[src/rtl/traffic_pkg.sv]
// Shared light encodings and controller state codes for the intersection controller.
package traffic_pkg;

    localparam logic [2:0] RED    = 3'b100;
    localparam logic [2:0] YELLOW = 3'b010;
    localparam logic [2:0] GREEN  = 3'b001;

    typedef enum logic [2:0] {
        ALLRED_A  = 3'd0,
        NS_GREEN  = 3'd1,
        NS_YELLOW = 3'd2,
        ALLRED_B  = 3'd3,
        EW_GREEN  = 3'd4,
        EW_YELLOW = 3'd5,
        PED_WALK  = 3'd6,
        ST_UNUSED = 3'd7
    } state_e;

endpackage

[src/rtl/phase_timer.sv]
// Per-phase tick counter: cleared on every state change, advanced on tick,
// optionally saturating at dur-1, and flagging expiry of the current duration.
module phase_timer (
    input  logic       clk,
    input  logic       reset_n,
    input  logic       tick,
    input  logic       clear,
    input  logic       sat_en,
    input  logic [7:0] dur,
    output logic       expired
);

    logic [7:0] cnt_q;
    logic [7:0] cnt_d;
    logic       at_end;

    assign at_end  = (cnt_q == (dur - 8'd1));
    assign expired = tick & at_end;

    // Next count: clear wins, otherwise count ticks unless held at the saturation point.
    always_comb begin
        cnt_d = cnt_q;
        if (clear) begin
            cnt_d = 8'd0;
        end else if (tick && !(sat_en && at_end)) begin
            cnt_d = cnt_q + 8'd1;
        end
    end

    // Counter register.
    always_ff @(posedge clk or negedge reset_n) begin
        if (!reset_n) begin
            cnt_q <= 8'd0;
        end else begin
            cnt_q <= cnt_d;
        end
    end

endmodule

[src/rtl/intersection_ctrl.sv]
// Two-road traffic light controller with demand-driven EW phase and pedestrian walk.
//
// state     | meaning
// ALLRED_A  | clearance before NS green
// NS_GREEN  | NS green, held past minimum until EW car or pedestrian demand
// NS_YELLOW | NS yellow
// ALLRED_B  | clearance before EW green or pedestrian walk
// EW_GREEN  | fixed-length EW green
// EW_YELLOW | EW yellow
// PED_WALK  | pedestrian walk, both roads red
module intersection_ctrl #(
    parameter int unsigned MIN_GREEN  = 8,
    parameter int unsigned YELLOW_T   = 3,
    parameter int unsigned ALLRED_T   = 1,
    parameter int unsigned EW_GREEN_T = 6,
    parameter int unsigned PED_T      = 5
) (
    input  logic       clk,
    input  logic       reset_n,
    input  logic       tick,
    input  logic       ew_car,
    input  logic       ped_req,
    output logic [2:0] ns_light,
    output logic [2:0] ew_light,
    output logic       ped_walk,
    output logic [2:0] phase
);
    import traffic_pkg::*;

    localparam logic [7:0] MIN_GREEN_C  = 8'(MIN_GREEN);
    localparam logic [7:0] YELLOW_C     = 8'(YELLOW_T);
    localparam logic [7:0] ALLRED_C     = 8'(ALLRED_T);
    localparam logic [7:0] EW_GREEN_C   = 8'(EW_GREEN_T);
    localparam logic [7:0] PED_C        = 8'(PED_T);

    state_e     state_q;
    state_e     state_d;
    logic       ped_pend_q;
    logic       ped_pend_d;
    logic [7:0] dur;
    logic       expired;

    // Duration of the phase currently being timed.
    always_comb begin
        dur = 8'd1;
        case (state_q)
            ALLRED_A, ALLRED_B:   dur = ALLRED_C;
            NS_GREEN:             dur = MIN_GREEN_C;
            NS_YELLOW, EW_YELLOW: dur = YELLOW_C;
            EW_GREEN:             dur = EW_GREEN_C;
            PED_WALK:             dur = PED_C;
            default:              dur = 8'd1;
        endcase
    end

    phase_timer u_timer (
        .clk     (clk),
        .reset_n (reset_n),
        .tick    (tick),
        .clear   (state_d != state_q),
        .sat_en  (state_q == NS_GREEN),
        .dur     (dur),
        .expired (expired)
    );

    // Next state and pedestrian latch; entering the walk phase clears a coincident request.
    always_comb begin
        state_d = state_q;
        case (state_q)
            ALLRED_A:  if (expired) state_d = NS_GREEN;
            NS_GREEN:  if (expired && (ew_car || ped_pend_q)) state_d = NS_YELLOW;
            NS_YELLOW: if (expired) state_d = ALLRED_B;
            ALLRED_B:  if (expired) state_d = ped_pend_q ? PED_WALK : EW_GREEN;
            EW_GREEN:  if (expired) state_d = EW_YELLOW;
            EW_YELLOW: if (expired) state_d = ALLRED_A;
            PED_WALK:  if (expired) state_d = ALLRED_A;
            default:   state_d = ALLRED_A;
        endcase

        ped_pend_d = ped_pend_q;
        if (state_d == PED_WALK && state_q != PED_WALK) begin
            ped_pend_d = 1'b0;
        end else if (ped_req && state_q != PED_WALK) begin
            ped_pend_d = 1'b1;
        end
    end

    // State and pending-walk registers.
    always_ff @(posedge clk or negedge reset_n) begin
        if (!reset_n) begin
            state_q    <= ALLRED_A;
            ped_pend_q <= 1'b0;
        end else begin
            state_q    <= state_d;
            ped_pend_q <= ped_pend_d;
        end
    end

    // Moore output decode; every unlisted code, including the unused one, shows all red.
    always_comb begin
        ns_light = RED;
        ew_light = RED;
        ped_walk = 1'b0;
        case (state_q)
            NS_GREEN:  ns_light = GREEN;
            NS_YELLOW: ns_light = YELLOW;
            EW_GREEN:  ew_light = GREEN;
            EW_YELLOW: ew_light = YELLOW;
            PED_WALK:  ped_walk = 1'b1;
            default:   ;
        endcase
    end

    assign phase = state_q;

endmodule
[config.mk]
export PLATFORM = ihp-sg13g2
export DESIGN_NAME = intersection_ctrl
export DESIGN_NICKNAME = d
export VERILOG_FILES = /design/src/rtl/traffic_pkg.sv /design/src/rtl/phase_timer.sv /design/src/rtl/intersection_ctrl.sv
export SDC_FILE = /design/constraint.sdc
export NUM_CORES = 1
export LEC_CHECK = 0
export BUFFER_PORTS_ARGS = -buffer_cell sg13g2_buf_4
export CAP_MARGIN = 0
export CORE_MARGIN = 22
export CORE_UTILIZATION = 45
export DETAILED_ROUTE_END_ITERATION = 7
export GPL_TIMING_DRIVEN = 1
export PLACE_DENSITY_LB_ADDON = 0.08
export SLEW_MARGIN = 20
export SYNTH_ARGS = -nofsm -noshare
export SYNTH_HDL_FRONTEND = slang
export SYNTH_HIERARCHICAL = 1
export SYNTH_SLANG_ARGS = --single-unit
[constraint.sdc]
create_clock -name clk -period 2.05 [get_ports clk]
set_clock_uncertainty 0.2 [all_clocks]
set_input_delay 0.1025 -clock clk [delete_from_list [all_inputs] [get_ports clk]]
set_output_delay 0.1025 -clock clk [all_outputs]
set_load 0.02 [all_outputs]
After elaboration in Yosys (flattened, before gate mapping)
Index checks and enable logic that the tools add are counted.
- register bits after elaboration: 12
- input bits: 5
- output and inout port bits: 10
- word-level logic and storage cells: 44
- add/sub/neg operators: 2
- equality and inequality tests: 10
- multiplexer cells: 16
- bitwise operators: 1
- reduce and logical (&&, ||, !) cells: 12
- operator list (kind ; number):
    $mux W3 ; 6
    $pmux W3 S6 ; 1
    $mux W8 ; 2
    $pmux W4 S4 ; 1
    $eq A3 B3 Y1 const B ; 4
    $pmux W3 S2 ; 2
    $add A8 B1 Y8 const B ; 1
    $eq A8 B8 Y1 ; 1
    $eq A3 B2 Y1 const B ; 2
    $logic_and A1 B1 Y1 ; 5
    $sub A4 B1 Y5 const B ; 1
    $reduce_bool A2 Y1 ; 2
    $reduce_or A2 Y1 ; 2
    $eq A3 B1 Y1 const B ; 1
    $logic_not A3 Y1 ; 1
    $mux W1 ; 3
    $ne A3 B3 Y1 ; 1
    $ne A3 B3 Y1 const B ; 1
    $mux W2 ; 1
    $and A1 B1 Y1 ; 1
    $logic_not A1 Y1 ; 1
    $logic_or A1 B1 Y1 ; 1

Longest topological paths before layout
Gate-level depths: netlist of run 1.
- word-level depth: 12
- mapped depth: 13
- gate-level depth less buffers: 12

By module
Netlist of run 1, hierarchy kept.
- by module, submodules not included (module ; instances ; cells each ; area each (sq um) ; seq. area each (sq um)):
    phase_timer ; 1 ; 89 ; 1317.2 ; 391.9
    intersection_ctrl ; 1 ; 45 ; 595.1 ; 196.0

Worst setup path before layout of run 1
No wires, ideal clock.
- path kind: reg-to-reg
- start: register state_q[2], in the netlist phase[2]
- end: register u_timer.cnt_q[7]
- setup time: 0.122 ns
- arrival time: 1.948 ns
- required time: 1.728 ns
- path slack: -0.219 ns
- stages on the path, launching flop included: 14
- buffers on the path: 2
- clock period less this slack: 2.269 ns
- cells stage by stage: dfrbpq_1 -> buf_16 -> nor2b_2 -> o21ai_1 -> or4_1 -> nor2_1 -> mux2_2 -> a22oi_1 -> and3_1 -> a21oi_1 -> a21oi_1 -> buf_2 -> nor2_1 -> mux2_1
- longest elaborated chain between the ends: 11
- elaborated cells on any way between the ends: 27
- those cells by class: 1 x add/sub; 8 x eq/ne; 9 x mux; 1 x bitwise; 8 x reduce/logical
- ends and longest elaborated chain (element ; line ; text):
    from (decl) ; intersection_ctrl.sv:36 ; state_e state_q;
    from (signal assigned) ; intersection_ctrl.sv:94 ; state_q <= state_d;
    $eq A3 B3 Y1 / $eq A3 B2 Y1 (equally long branches) ; intersection_ctrl.sv:46 ; case (state_q)
    $reduce_or A2 Y1 ; intersection_ctrl.sv:46 ;
    $pmux W4 S4 * ; intersection_ctrl.sv:46 ;
    net dur[2] ; intersection_ctrl.sv:40 ; logic [7:0] dur;
    $sub A4 B1 Y5 * ; phase_timer.sv:17 ; assign at_end = (cnt_q == (dur - 8'd1));
    $eq A8 B8 Y1 * ; phase_timer.sv:17 ;
    $and A1 B1 Y1 * ; phase_timer.sv:18 ; assign expired = tick & at_end;
    net expired ; intersection_ctrl.sv:41 ; logic expired;
    $logic_and A1 B1 Y1 ; intersection_ctrl.sv:71 ; NS_GREEN: if (expired && (ew_car || ped_pend_q)) state_d = NS_YELLOW;
    $mux W3 ; intersection_ctrl.sv:71 ;
    $pmux W3 S6 * ; intersection_ctrl.sv:69 ; case (state_q)
    $ne A3 B3 Y1 * ; intersection_ctrl.sv:60 ; .clear (state_d != state_q),
    $mux W8 / $reduce_bool A2 Y1 (equally long branches) ; -- ;
    to (signal assigned) ; phase_timer.sv:35 ; cnt_q <= cnt_d;
    to (decl) ; phase_timer.sv:13 ; logic [7:0] cnt_q;
The timed path passes the listed nets; every way through them passes the cells marked *.
A chain may end at the register's enable or synchronous reset.

Final worst setup path of run 1
- start: register state_q[2], in the netlist phase[2]
- end: register state_q[1], in the netlist phase[1]
- longest elaborated chain between the ends: 9
- elaborated cells on any way between the ends: 21
- those cells by class: 1 x add/sub; 7 x eq/ne; 8 x mux; 1 x bitwise; 4 x reduce/logical
- ends and longest elaborated chain (element ; line ; text):
    $eq A3 B3 Y1 / $eq A3 B2 Y1 (equally long branches) ; intersection_ctrl.sv:46 ;
    $reduce_or A2 Y1 ; intersection_ctrl.sv:46 ;
    $pmux W4 S4 * ; intersection_ctrl.sv:46 ;
    net dur[2] ; intersection_ctrl.sv:40 ;
    $sub A4 B1 Y5 * ; phase_timer.sv:17 ;
    $eq A8 B8 Y1 * ; phase_timer.sv:17 ;
    $and A1 B1 Y1 * ; phase_timer.sv:18 ;
    net expired ; intersection_ctrl.sv:41 ;
    $logic_and A1 B1 Y1 ; intersection_ctrl.sv:71 ;
    $mux W3 ; intersection_ctrl.sv:71 ;
    $pmux W3 S6 * ; intersection_ctrl.sv:69 ;
    net state_d[1] ; intersection_ctrl.sv:37 ; state_e state_d;
Marks and branches as above.

==> results.md, run 1 <==
- Cell family with the largest share of critical-path delay: simple AND/OR/NAND/NOR gates
- Pins over their fanout limit: 0
- Site Rows: 17
- Commonest cells after routing, fill and taps aside: buf_1 (17), o21ai_1 (15), buf_4 (15)
- Simple-gate share of the synthesized area: between 30% and 40%
- RePlAce Congestion: 0.4739
- Min-Delay Path Class: primary input to flip-flop
- Worst setup EP type: flip-flop
- Clk sinks: 12
- Startpoint Class: flip-flop
- Die H: between 100 and 150 microns
- Final WL: between 3000 and 4000 microns
- PwrDens: approximately 340 nW/um^2
- Layout cell share with drive strength beyond 1: between 20% and 30%
- FILL cells: between 200 and 300
- Detailed-placement wirelength estimate: slightly below 3000 microns
- Ant diodes: 0
- Period minus WS final: 1.954 ns
- Top cell type's share of synthesized area: a little under a third
- WHS: around 0.026 ns
- Hold Fails Final Rpt: 0
- Via count: 1020
- Overflow after GRT: 0
- Net count, final: between 150 and 200
- Largest net degree at the start of global routing: 9
- YS warnings: 4
- Final Cycle Share: 95.33%
- XOR/XNOR Fraction of Synth Area: under 10%
- Clock Tree Root: buf_2
- Setup_tns: 0 ns
- CTS buffer count: 3
- Critical Path Max Stage Delay: about 0.28 ns
- Crit-path cells: nor2b_2 > o21ai_1 > or4_1 > nor2_2 > mux2_2 > a22oi_1 > and3_2 > buf_2 > nand2_2 > nand2b_1 > o21ai_1
- Max stage delay cell, worst path: or4_1
- Max Slew Vio Count: 0
- Reg2reg start: phase[2]
- Final Core Density: about 57%
- Critical path arrival: between 1.5 and 2 ns
- Post-synth top area cell: dfrbpq_1
- Synthesized area per cell: 14.27 sq um
- Placement Setup Slack: approximately 0.049 ns
- TritonCTS clock tree: built
- Clock Latency Late Sink: about 0.17 ns
- Buf/Inv on CP: 1
- Sequential share of the synthesized area: slightly above 30%
- I/O pins: 15
- Starting Density: 45.93%
- Detailed Routing Iterations Pass 1: 4
- DR WL/cell: between 20 and 25 microns
- Synth Cell Area: 1912 sq um
- Compound-Gate Fraction of Synth Area: between 10% and 20%
- Flops & latches, synth: 12
- Max Clock Freq: between 500 and 600 MHz
- # Taps: 0
- Most used cell, CP: o21ai_1
- Relative slew slack: between 90% and 100%
- Vias in the first global route: between 1k and 1.5k
- Core area: 4164 sq um
- Mux cell area share after synthesis: under 10%
- Via density: about 5.6
- R2R depth: 11
- Worst r2r dst: phase[1]
- Largest family of logic cells by synthesized area: simple AND/OR/NAND/NOR gates
- WP data required: 1.89 ns
- Least-Margin Pin Slew: 0.1819 ns
- Port Buffers: 14
- DRT iter0 DRCs: between 60 and 70
- Synth area leaders: dfrbpq_1 (31%), o21ai_1 (7.1%), or3_2 (6.1%)
- Flop-to-flop setup slack: 0.1 ns
- Fin worst setup slack: 0.09580 ns
- DIE WIDTH: around 110 microns
- Worst path depth: 11
- Layout area overhead: 24.67%
- Maximum vdd drop: around 4 mV
- Total track usage: around 4.4%
- Worst Hold Path EP: u_timer/cnt_q[4]
- Initial antenna violation count: 0
- Final setup viols: 0
- H-Tree Depth: 1
- Pleak: around 120 nW
- DRC Markers: 0
- CTS clk-pin slew, worst paths: about 0.070 ns
- First-pass GRT wire length: about 6000 microns
- Post-Synthesis Cells: between 100 and 150
- Worst-path maximum fanout: 4
- Distinct cells, synth: 36
- Hold path depth: 4
- HP Start: tick
- Critical path class: flip-flop to flip-flop
- Commonest non-fill, non-tap cell in the layout: buf_1
- Die area: about 12000 sq um
- Status: complete, no violations
- ANT nets after route: 0
- Bufs on Longest Clock Path: 2
- Max-Cap Viols: 0
==> stage by stage <==
step	instances	cell area, sq um	total power, W
global placement	171	2208	0.0007074
global route	182	2384	0.0008573
floorplan	144	2003	0.0006246
detailed placement	171	2208	0.0007173
CTS	178	2292	0.0008002
finish	182	2384	0.0008117
==> power by group <==
part	internal, W	switching [W]	total [W]
sequential	0.000393	0.0000525	0.000446
combinational	0.000142	0.000142	0.000284
clock	0.0000347	0.0000472	0.0000820
==> metal layers <==
layer | vias up | wire length (microns) | global-route usage (%)
Metal4 | 0 | 34 | 0.1204
Metal5 | - | 0 | 0
Metal1 | 563 | - | -
Metal2 | 451 | 2162 | 11.80
Metal3 | 6 | 1452 | 6.276
==> registers in the layout (all words and copies together), names as in the netlist <==
name and count:
u_timer/cnt_q 8, phase 3, ped_pend_q 1
==> kinds of logic (layout without fill, tap and decap cells) <==
kind of cell              Yosys count  in the layout
and+or+nand+nor                    67             67
DFF                                12             12
other                               1             11
AOI/OAI and AO/OA                  33             33
xor gates and xnor gates            4              4
muxes                               3              3
buffers and inverters              14             52
==> timing repair <==
| item | 4_1_cts | 5_1_grt |
|---|---|---|
| endpoints found under the setup margin | 0 | 12 |
| gates resized for setup | 0 | 10 |
| endpoints found under the hold margin | 9 | 0 |
| setup buffers | 0 | 4 |
| hold buffers | 3 | 0 |
==> synthesized netlist by cell type, drive strengths merged <==
cell type / count
a21o: 2
a21oi: 12
a221oi: 2
a22oi: 2
and2: 3
and3: 1
and4: 2
buf: 6
dfrbpq: 12
inv: 8
mux2: 3
nand2: 8
nand2b: 8
nand3: 3
nand3b: 3
nand4: 3
nor2: 12
nor2b: 5
nor3: 4
nor4: 3
o21ai: 15
or2: 3
or3: 8
or4: 1
tielo: 1
xnor2: 2
xor2: 2
==> worst max-delay path by stage <==
stage              from                to  slack [ns]
3_3_place_gp   phase[2]  u_timer/cnt_q[1]        0.11
5_1_grt        phase[2]          phase[2]       -0.02
3_5_place_dp   phase[0]  u_timer/cnt_q[5]        0.05
2_1_floorplan  phase[2]  u_timer/cnt_q[7]       -0.05
6_report       phase[2]          phase[1]         0.1
4_1_cts        phase[0]  u_timer/cnt_q[5]        0.02
==> tightest hold or removal path, stage by stage <==
cell	delay (ns)
buf_4	0.07
nand2_1	0.05
or3_2	0.09
a21oi_2	0.05
==> cell type report <==
type / instances / area [sq um] / area share [%]
clock buffers: 4 / 34.47 / 1.446
flip-flops and latches: 12 / 593.3 / 24.89
inverters: 8 / 47.17 / 1.979
multi-input cells: 107 / 1163 / 48.78
repair buffers: 40 / 466.3 / 19.56
tie cells: 11 / 79.83 / 3.349
No activity file was read; power rests on OpenSTA's default activity.
==> inputs of run 2 (changes only) <==
==> constraint.sdc (replaced) <==
create_clock -name clk -period 2.2 [get_ports clk]
set_clock_uncertainty 0.2 [all_clocks]
set_input_delay 0.11 -clock clk [delete_from_list [all_inputs] [get_ports clk]]
set_output_delay 0.11 -clock clk [all_outputs]
set_load 0.02 [all_outputs]
==> run 2 against run 1 <==
Clock power is essentially flat. Combinational power decreased by 12%. Critical path depth stayed put. Critical endpoint is now u_timer/cnt_q[1]. Via count shrank 2.3%. Global-route usage rose by 0.10 points. Flip-flop and latch count did not move. Count of clock-buffer cells in the layout unchanged. First-iteration DRC count is 19% lower. Worst setup slack improved by 0.041 ns. Largest cell class unchanged. Critical path type unchanged.
==> results.md, run 2 (same netlist as run 1, synthesis figures left out) <==
- Status: complete, no violations
- Final WL: 3595 microns
- Hold Fails Final Rpt: 0
- Starting Density: between 40% and 50%
- Pleak: 128.3 nW
- Inst Count DP: 163
- Worst r2r dst: u_timer/cnt_q[1]
- Setup_tns: 0 ns
- Final setup viols: 0
- Number of flip-flops in the largest register: 8
- Critical Path Max Stage Delay: around 0.26 ns
- Maximum vdd drop: slightly below 3 mV
- P_int: roughly 0.00052 W
- Largest net degree at the start of global routing: 9
- ANT nets after route: 0
- Die H: 109.2 microns
- Final Cycle Share: between 90% and 100%
- Clock Tree Root: buf_2
- Core area: ~4200 sq um
- First-pass GRT wire length: ~6000 microns
- Metal3 routed wirelength: 1608 microns
- Total track usage: under 10%
- Detailed-placement wirelength estimate: approximately 2800 microns
- Worst setup EP type: flip-flop
- # Taps: 0
- Detailed Routing Iterations Pass 1: 4
- Most used cell, CP: a21oi_2
- PwrDens: around 330 nW/um^2
- Clk sinks: 12
- DIE WIDTH: about 110 microns
- Comb pwr share: between 30% and 40%
- Largest Register: u_timer/cnt_q
- HP Start: tick
- Layout area overhead: 17.36%
- CTS clk-pin slew, worst paths: ~0.080 ns
- Port Buffers: 14
- Worst Hold Path EP: u_timer/cnt_q[4]
- WL Metal2: just under 2000 microns
- Period minus WS final: approximately 2.1 ns
- Critical path class: flip-flop to flip-flop
- Sw frac: 29.88%
- Relative slew slack: 90.06%
- Max stage delay cell, worst path: or4_1
- Switching pwr: ~0.00022 W
- DR WL/cell: about 21 microns
- I/O pins: 15
- Min-Delay Path Class: primary input to flip-flop
- Max-Cap Viols: 0
- Layout cell share with drive strength beyond 1: a little over a quarter
- Max Clock Freq: 484.6 MHz
- R2R depth: 11
- TritonCTS clock tree: built
- Die area: 11920 sq um
- Via density: between 5 and 6
- Max Slew Vio Count: 0
- Least-Margin Pin Slew: roughly 0.25 ns
- RePlAce Congestion: around 0.51
- Vias in the first global route: between 1k and 1.5k
- Bufs on Longest Clock Path: 2
- Commonest cells after routing, fill and taps aside: o21ai_1 (15), buf_4 (15), nor2_1 (12)
- Worst-path maximum fanout: 7
- DRT iter0 DRCs: 52
- Ant diodes: 0
- Hold path depth: 4
- Reg2reg start: phase[2]
- Clock power share: approximately 11%
- Flop-to-flop setup slack: between 0.1 and 0.15 ns
- Critical path arrival: 1.93 ns
- Crit-path cells: nor2b_2 > o21ai_1 > or4_1 > nor2_1 > mux2_2 > a22oi_1 > and3_2 > a21oi_1 > a21oi_2 > buf_4 > a21oi_2
- Startpoint Class: flip-flop
- Overflow after GRT: 0
- CTS buffer count: 3
- Via count: approximately 1000
- DRC Markers: 0
- Pins over their fanout limit: 0
- Register share of total power: 55.2%
- H-Tree Depth: 1
- DR WL Metal4: around 23 microns
- Final std cells w/o fill: 170
- Site Rows: 17
- RSZ-0062 raised after global routing: false
- Net count, final: 176
- Initial antenna violation count: 0
- Post CTS Setup Buffer Count: 0
- WP data required: 2.06 ns
- Clock Latency Late Sink: approximately 0.17 ns
-- run 2: metal layers --
metal,vias to the layer above,part of all wire [%],track usage (%)
Metal3,10,45,6.901
Metal2,445,55,11.56
Metal5,-,0,0
Metal4,0,0.64,0
Metal1,542,-,-
-- run 2: what timing repair did --
action,CTS,global route
hold endpoints to repair,7,0
hold buffers,3,0
setup endpoints to repair,0,8
resized for setup,0,6
-- run 2: worst max path at each step --
| stage | startpoint | to | cells past startpoint |
|---|---|---|---|
| floorplan | phase[2] | u_timer/cnt_q[7] | 13 |
| global placement | phase[2] | u_timer/cnt_q[2] | 11 |
| detailed placement | phase[2] | u_timer/cnt_q[4] | 11 |
| CTS | phase[2] | u_timer/cnt_q[1] | 11 |
| global route | phase[2] | u_timer/cnt_q[0] | 11 |
| finish | phase[2] | u_timer/cnt_q[1] | 11 |
-- run 2: through the flow --
step | util, % | power (W) | instance area (sq um) | hold WS, ns | setup WS [ns]
finish | 53.90 | 0.0007439 | 2244 | 0.02165 | 0.1365
global route | 53.90 | 0.0007884 | 2244 | 0.01158 | 0.01317
CTS | 53.29 | 0.0007436 | 2219 | 0.02211 | 0.04003
detailed placement | 51.29 | 0.0006625 | 2136 | 0.1092 | 0.05512
global placement | 51.29 | 0.0006532 | 2136 | 0.1055 | 0.08800
floorplan | - | 0.0005802 | 1990 | 0.007008 | 0.009208
-- run 2: power groups by stage --
stage | Sequential [W] | Combinational (W) | Clock [W]
2_1_floorplan | 0.000412 | 0.000168 | 0
3_3_place_gp | 0.000418 | 0.000236 | 0
3_5_place_dp | 0.000419 | 0.000243 | 0
4_1_cts | 0.000413 | 0.000248 | 0.0000832
5_1_grt | 0.000419 | 0.000276 | 0.0000932
6_report | 0.000411 | 0.000251 | 0.0000823
-- run 2: final cells by class --
type / count / area, sq um
fill: 264 / 1920
tie: 11 / 79.83
inverter: 8 / 45.36
multi-input combinational: 107 / 1150
clock buffer: 4 / 34.47
timing repair buffer: 28 / 341.1
sequential: 12 / 593.3
-- run 2: critical path, delay by kind of cell, from the launching register on --
kind	cells	cell delay, ns
AND/OR/NAND/NOR	4	0.70
AO/OA/AOI/OAI	5	0.44
flip-flops	1	0.24
multiplexers	1	0.20
buffers and inverters	1	0.16
==> inputs of run 3 (changes only) <==
--- a/config.mk
+++ b/config.mk
@@ -7,12 +7,11 @@
 export LEC_CHECK = 0
 export BUFFER_PORTS_ARGS = -buffer_cell sg13g2_buf_4
 export CAP_MARGIN = 0
-export CORE_MARGIN = 22
-export CORE_UTILIZATION = 45
+export CORE_AREA = 22 22 85 88
 export DETAILED_ROUTE_END_ITERATION = 7
+export DIE_AREA = 0 0 107 110
 export GPL_TIMING_DRIVEN = 1
 export PLACE_DENSITY_LB_ADDON = 0.08
-export SLEW_MARGIN = 20
 export SYNTH_ARGS = -nofsm -noshare
 export SYNTH_HDL_FRONTEND = slang
 export SYNTH_HIERARCHICAL = 1
==> run 3 against run 2 <==
Register-to-register slack about the same. Design area rose by 1.8%. Non-clock buffer count increased by 6. Worst setup slack improved by 0.0048 ns. Clock power down 3.5%. Die area shrank 1.3%. Global-route usage about the same. Via count up 3.6%. Total power is 0.72% lower. Count of clock-buffer cells in the layout unchanged. Sequential share of layout area decreased by 0.46 points. Highest routed layer unchanged. Worst hold slack improved by 0.012 ns.
==> results.md, run 3 (same netlist as run 1, synthesis figures left out) <==
- Metal3 routed wirelength: about 1600 microns
- Die H: about 110 microns
- Starting Density: around 47%
- Clock Tree Root: buf_2
- Detailed-placement wirelength estimate: 2725 microns
- Die area: around 12000 sq um
- Total track usage: approximately 4.4%
- # Taps: 0
- Layout area overhead: 19.45%
- DRC Markers: 0
- Core area: slightly above 4000 sq um
- FF/Latch Area: between 500 and 600 sq um
- DR WL/cell: 20.02 microns
- WL Metal2: approximately 1900 microns
- Max Slew Vio Count: 0
- Fin worst setup slack: 0.1413 ns
- Clk sinks: 12
- First-pass GRT wire length: around 5900 microns
- Worst setup EP type: flip-flop
- Layout cell share with drive strength beyond 1: about 25%
- Bufs on Longest Clock Path: 2
- Final WL: approximately 3500 microns
- R2R depth: 12
- Initial antenna violation count: 0
- H-Tree Depth: 1
- Largest net degree at the start of global routing: 9
- Max-Cap Viols: 0
- Via density: 5.869
- RePlAce Congestion: between 0.4 and 0.5
- Setup_tns: 0 ns
- Final setup viols: 0
- Pleak: 120.8 nW
- Vias in the first global route: about 1.1k
- Final Core Density: approximately 57%
- TritonCTS clock tree: built
- CTS clk-pin slew, worst paths: approximately 0.070 ns
- DIE WIDTH: around 110 microns
- Detailed Routing Iterations Pass 1: 4
- Number of flip-flops in the largest register: 8
- Overflow after GRT: 0
- Hold Fails Final Rpt: 0
- Worst-path maximum fanout: 8
- Final Cycle Share: between 90% and 100%
- Status: complete, no violations
- Max Clock Freq: slightly below 500 MHz
- Net count, final: roughly 180
- Port Buffers: 14
- Ant diodes: 0
- Placement Setup Slack: about 0.075 ns
- DRT iter0 DRCs: 55
- Pins over their fanout limit: 0
- Area of the multi-input gates: between 1000 and 1500 sq um
- Commonest non-fill, non-tap cell in the layout: buf_1
- ANT nets after route: 0
- Largest Register: u_timer/cnt_q
- Relative slew slack: roughly 90%
- Site Rows: 17
- DR WL Metal4: between 20 and 25 microns
- Via count: between 1k and 1.5k
- Critical path class: flip-flop to flip-flop
- Least-Margin Pin Slew: between 0.2 and 0.25 ns
- Min-Delay Path Class: primary input to flip-flop
- CTS buffer count: 3
- Maximum vdd drop: 2.346 mV
- Startpoint Class: flip-flop
- Critical path arrival: approximately 1.9 ns
- Clock Latency Late Sink: between 0.15 and 0.2 ns
- Period minus WS final: slightly above 2 ns
- Hold path depth: 4
- I/O pins: 15
- Commonest cells after routing, fill and taps aside: buf_1 (17), o21ai_1 (15), buf_4 (14)
- FILL cells: about 230
- WP data required: 2.05 ns
- PwrDens: 323.3 nW/um^2
## run 3: cell types whose count changed in the layout (fill, tap and decap cells not counted), sizes merged
cell,before,now
buf,29,35
## run 3: worst paths after layout
path / endpoint / startpoint / slack (ns)
min reg2reg: ped_pend_q / ped_pend_q / 0.16
min: u_timer/cnt_q[0] / tick / 0.03
min in group asynchronous: u_timer/cnt_q[4] / reset_n / 0.29
max: u_timer/cnt_q[1] / phase[0] / 0.14
max in group asynchronous: u_timer/cnt_q[0] / reset_n / 1.19
max reg2reg: u_timer/cnt_q[1] / phase[0] / 0.14
## run 3: area by class of cell
cell class,count,share of cell area (%)
Multi-Input combinational cell,107,50.52
Sequential cell,12,25.97
Timing Repair Buffer,34,16.52
Tie cell,11,3.495
Inverter,8,1.986
Clock buffer,4,1.509
## run 3: per-stage QoR
| stage | instance area, sq um | hold WS (ns) | std cells | total power (W) |
|---|---|---|---|---|
| 2_1_floorplan | 1990 | 0.007008 | 144 | 0.0005802 |
| 3_3_place_gp | 2156 | 0.1060 | 166 | 0.0006527 |
| 3_5_place_dp | 2156 | 0.1088 | 166 | 0.0006581 |
| 4_1_cts | 2239 | 0.02529 | 173 | 0.0007384 |
| 5_1_grt | 2284 | 0.03858 | 176 | 0.0007855 |
| 6_report | 2284 | 0.03370 | 176 | 0.0007386 |
## run 3: what timing repair did
item	4_1_cts	5_1_grt
hold endpoints to repair	7	0
hold buffers	3	0
setup buffers	0	3
resized for setup	0	5
endpoints found under the setup margin	0	11
## run 3: per-layer routing
| layer | GRT usage, % | part of all wire (%) | up-vias |
|---|---|---|---|
| Metal4 | 0 | 0.62 | 0 |
| Metal2 | 10.95 | 53 | 472 |
| Metal1 | - | - | 552 |
| Metal3 | 7.166 | 46 | 9 |
| Metal5 | 0 | 0 | - |
## run 3: worst max-delay path: stages, from the launching register on
cell and delay [ns]:
dfrbpq_2 0.23, nand2b_1 0.10, nor2_1 0.05, nand2b_1 0.13, or4_1 0.25, nor2_1 0.09
mux2_2 0.20, a221oi_1 0.16, and2_2 0.17, buf_2 0.13, buf_1 0.09, o21ai_1 0.08
a21oi_2 0.06
## run 3: power by group
group | switching, W | internal, W | total, W
registers | 0.0000473 | 0.000366 | 0.000413
clock network | 0.0000469 | 0.0000324 | 0.0000794
logic | 0.000122 | 0.000124 | 0.000246
total | 0.000216 | 0.000522 | 0.000739
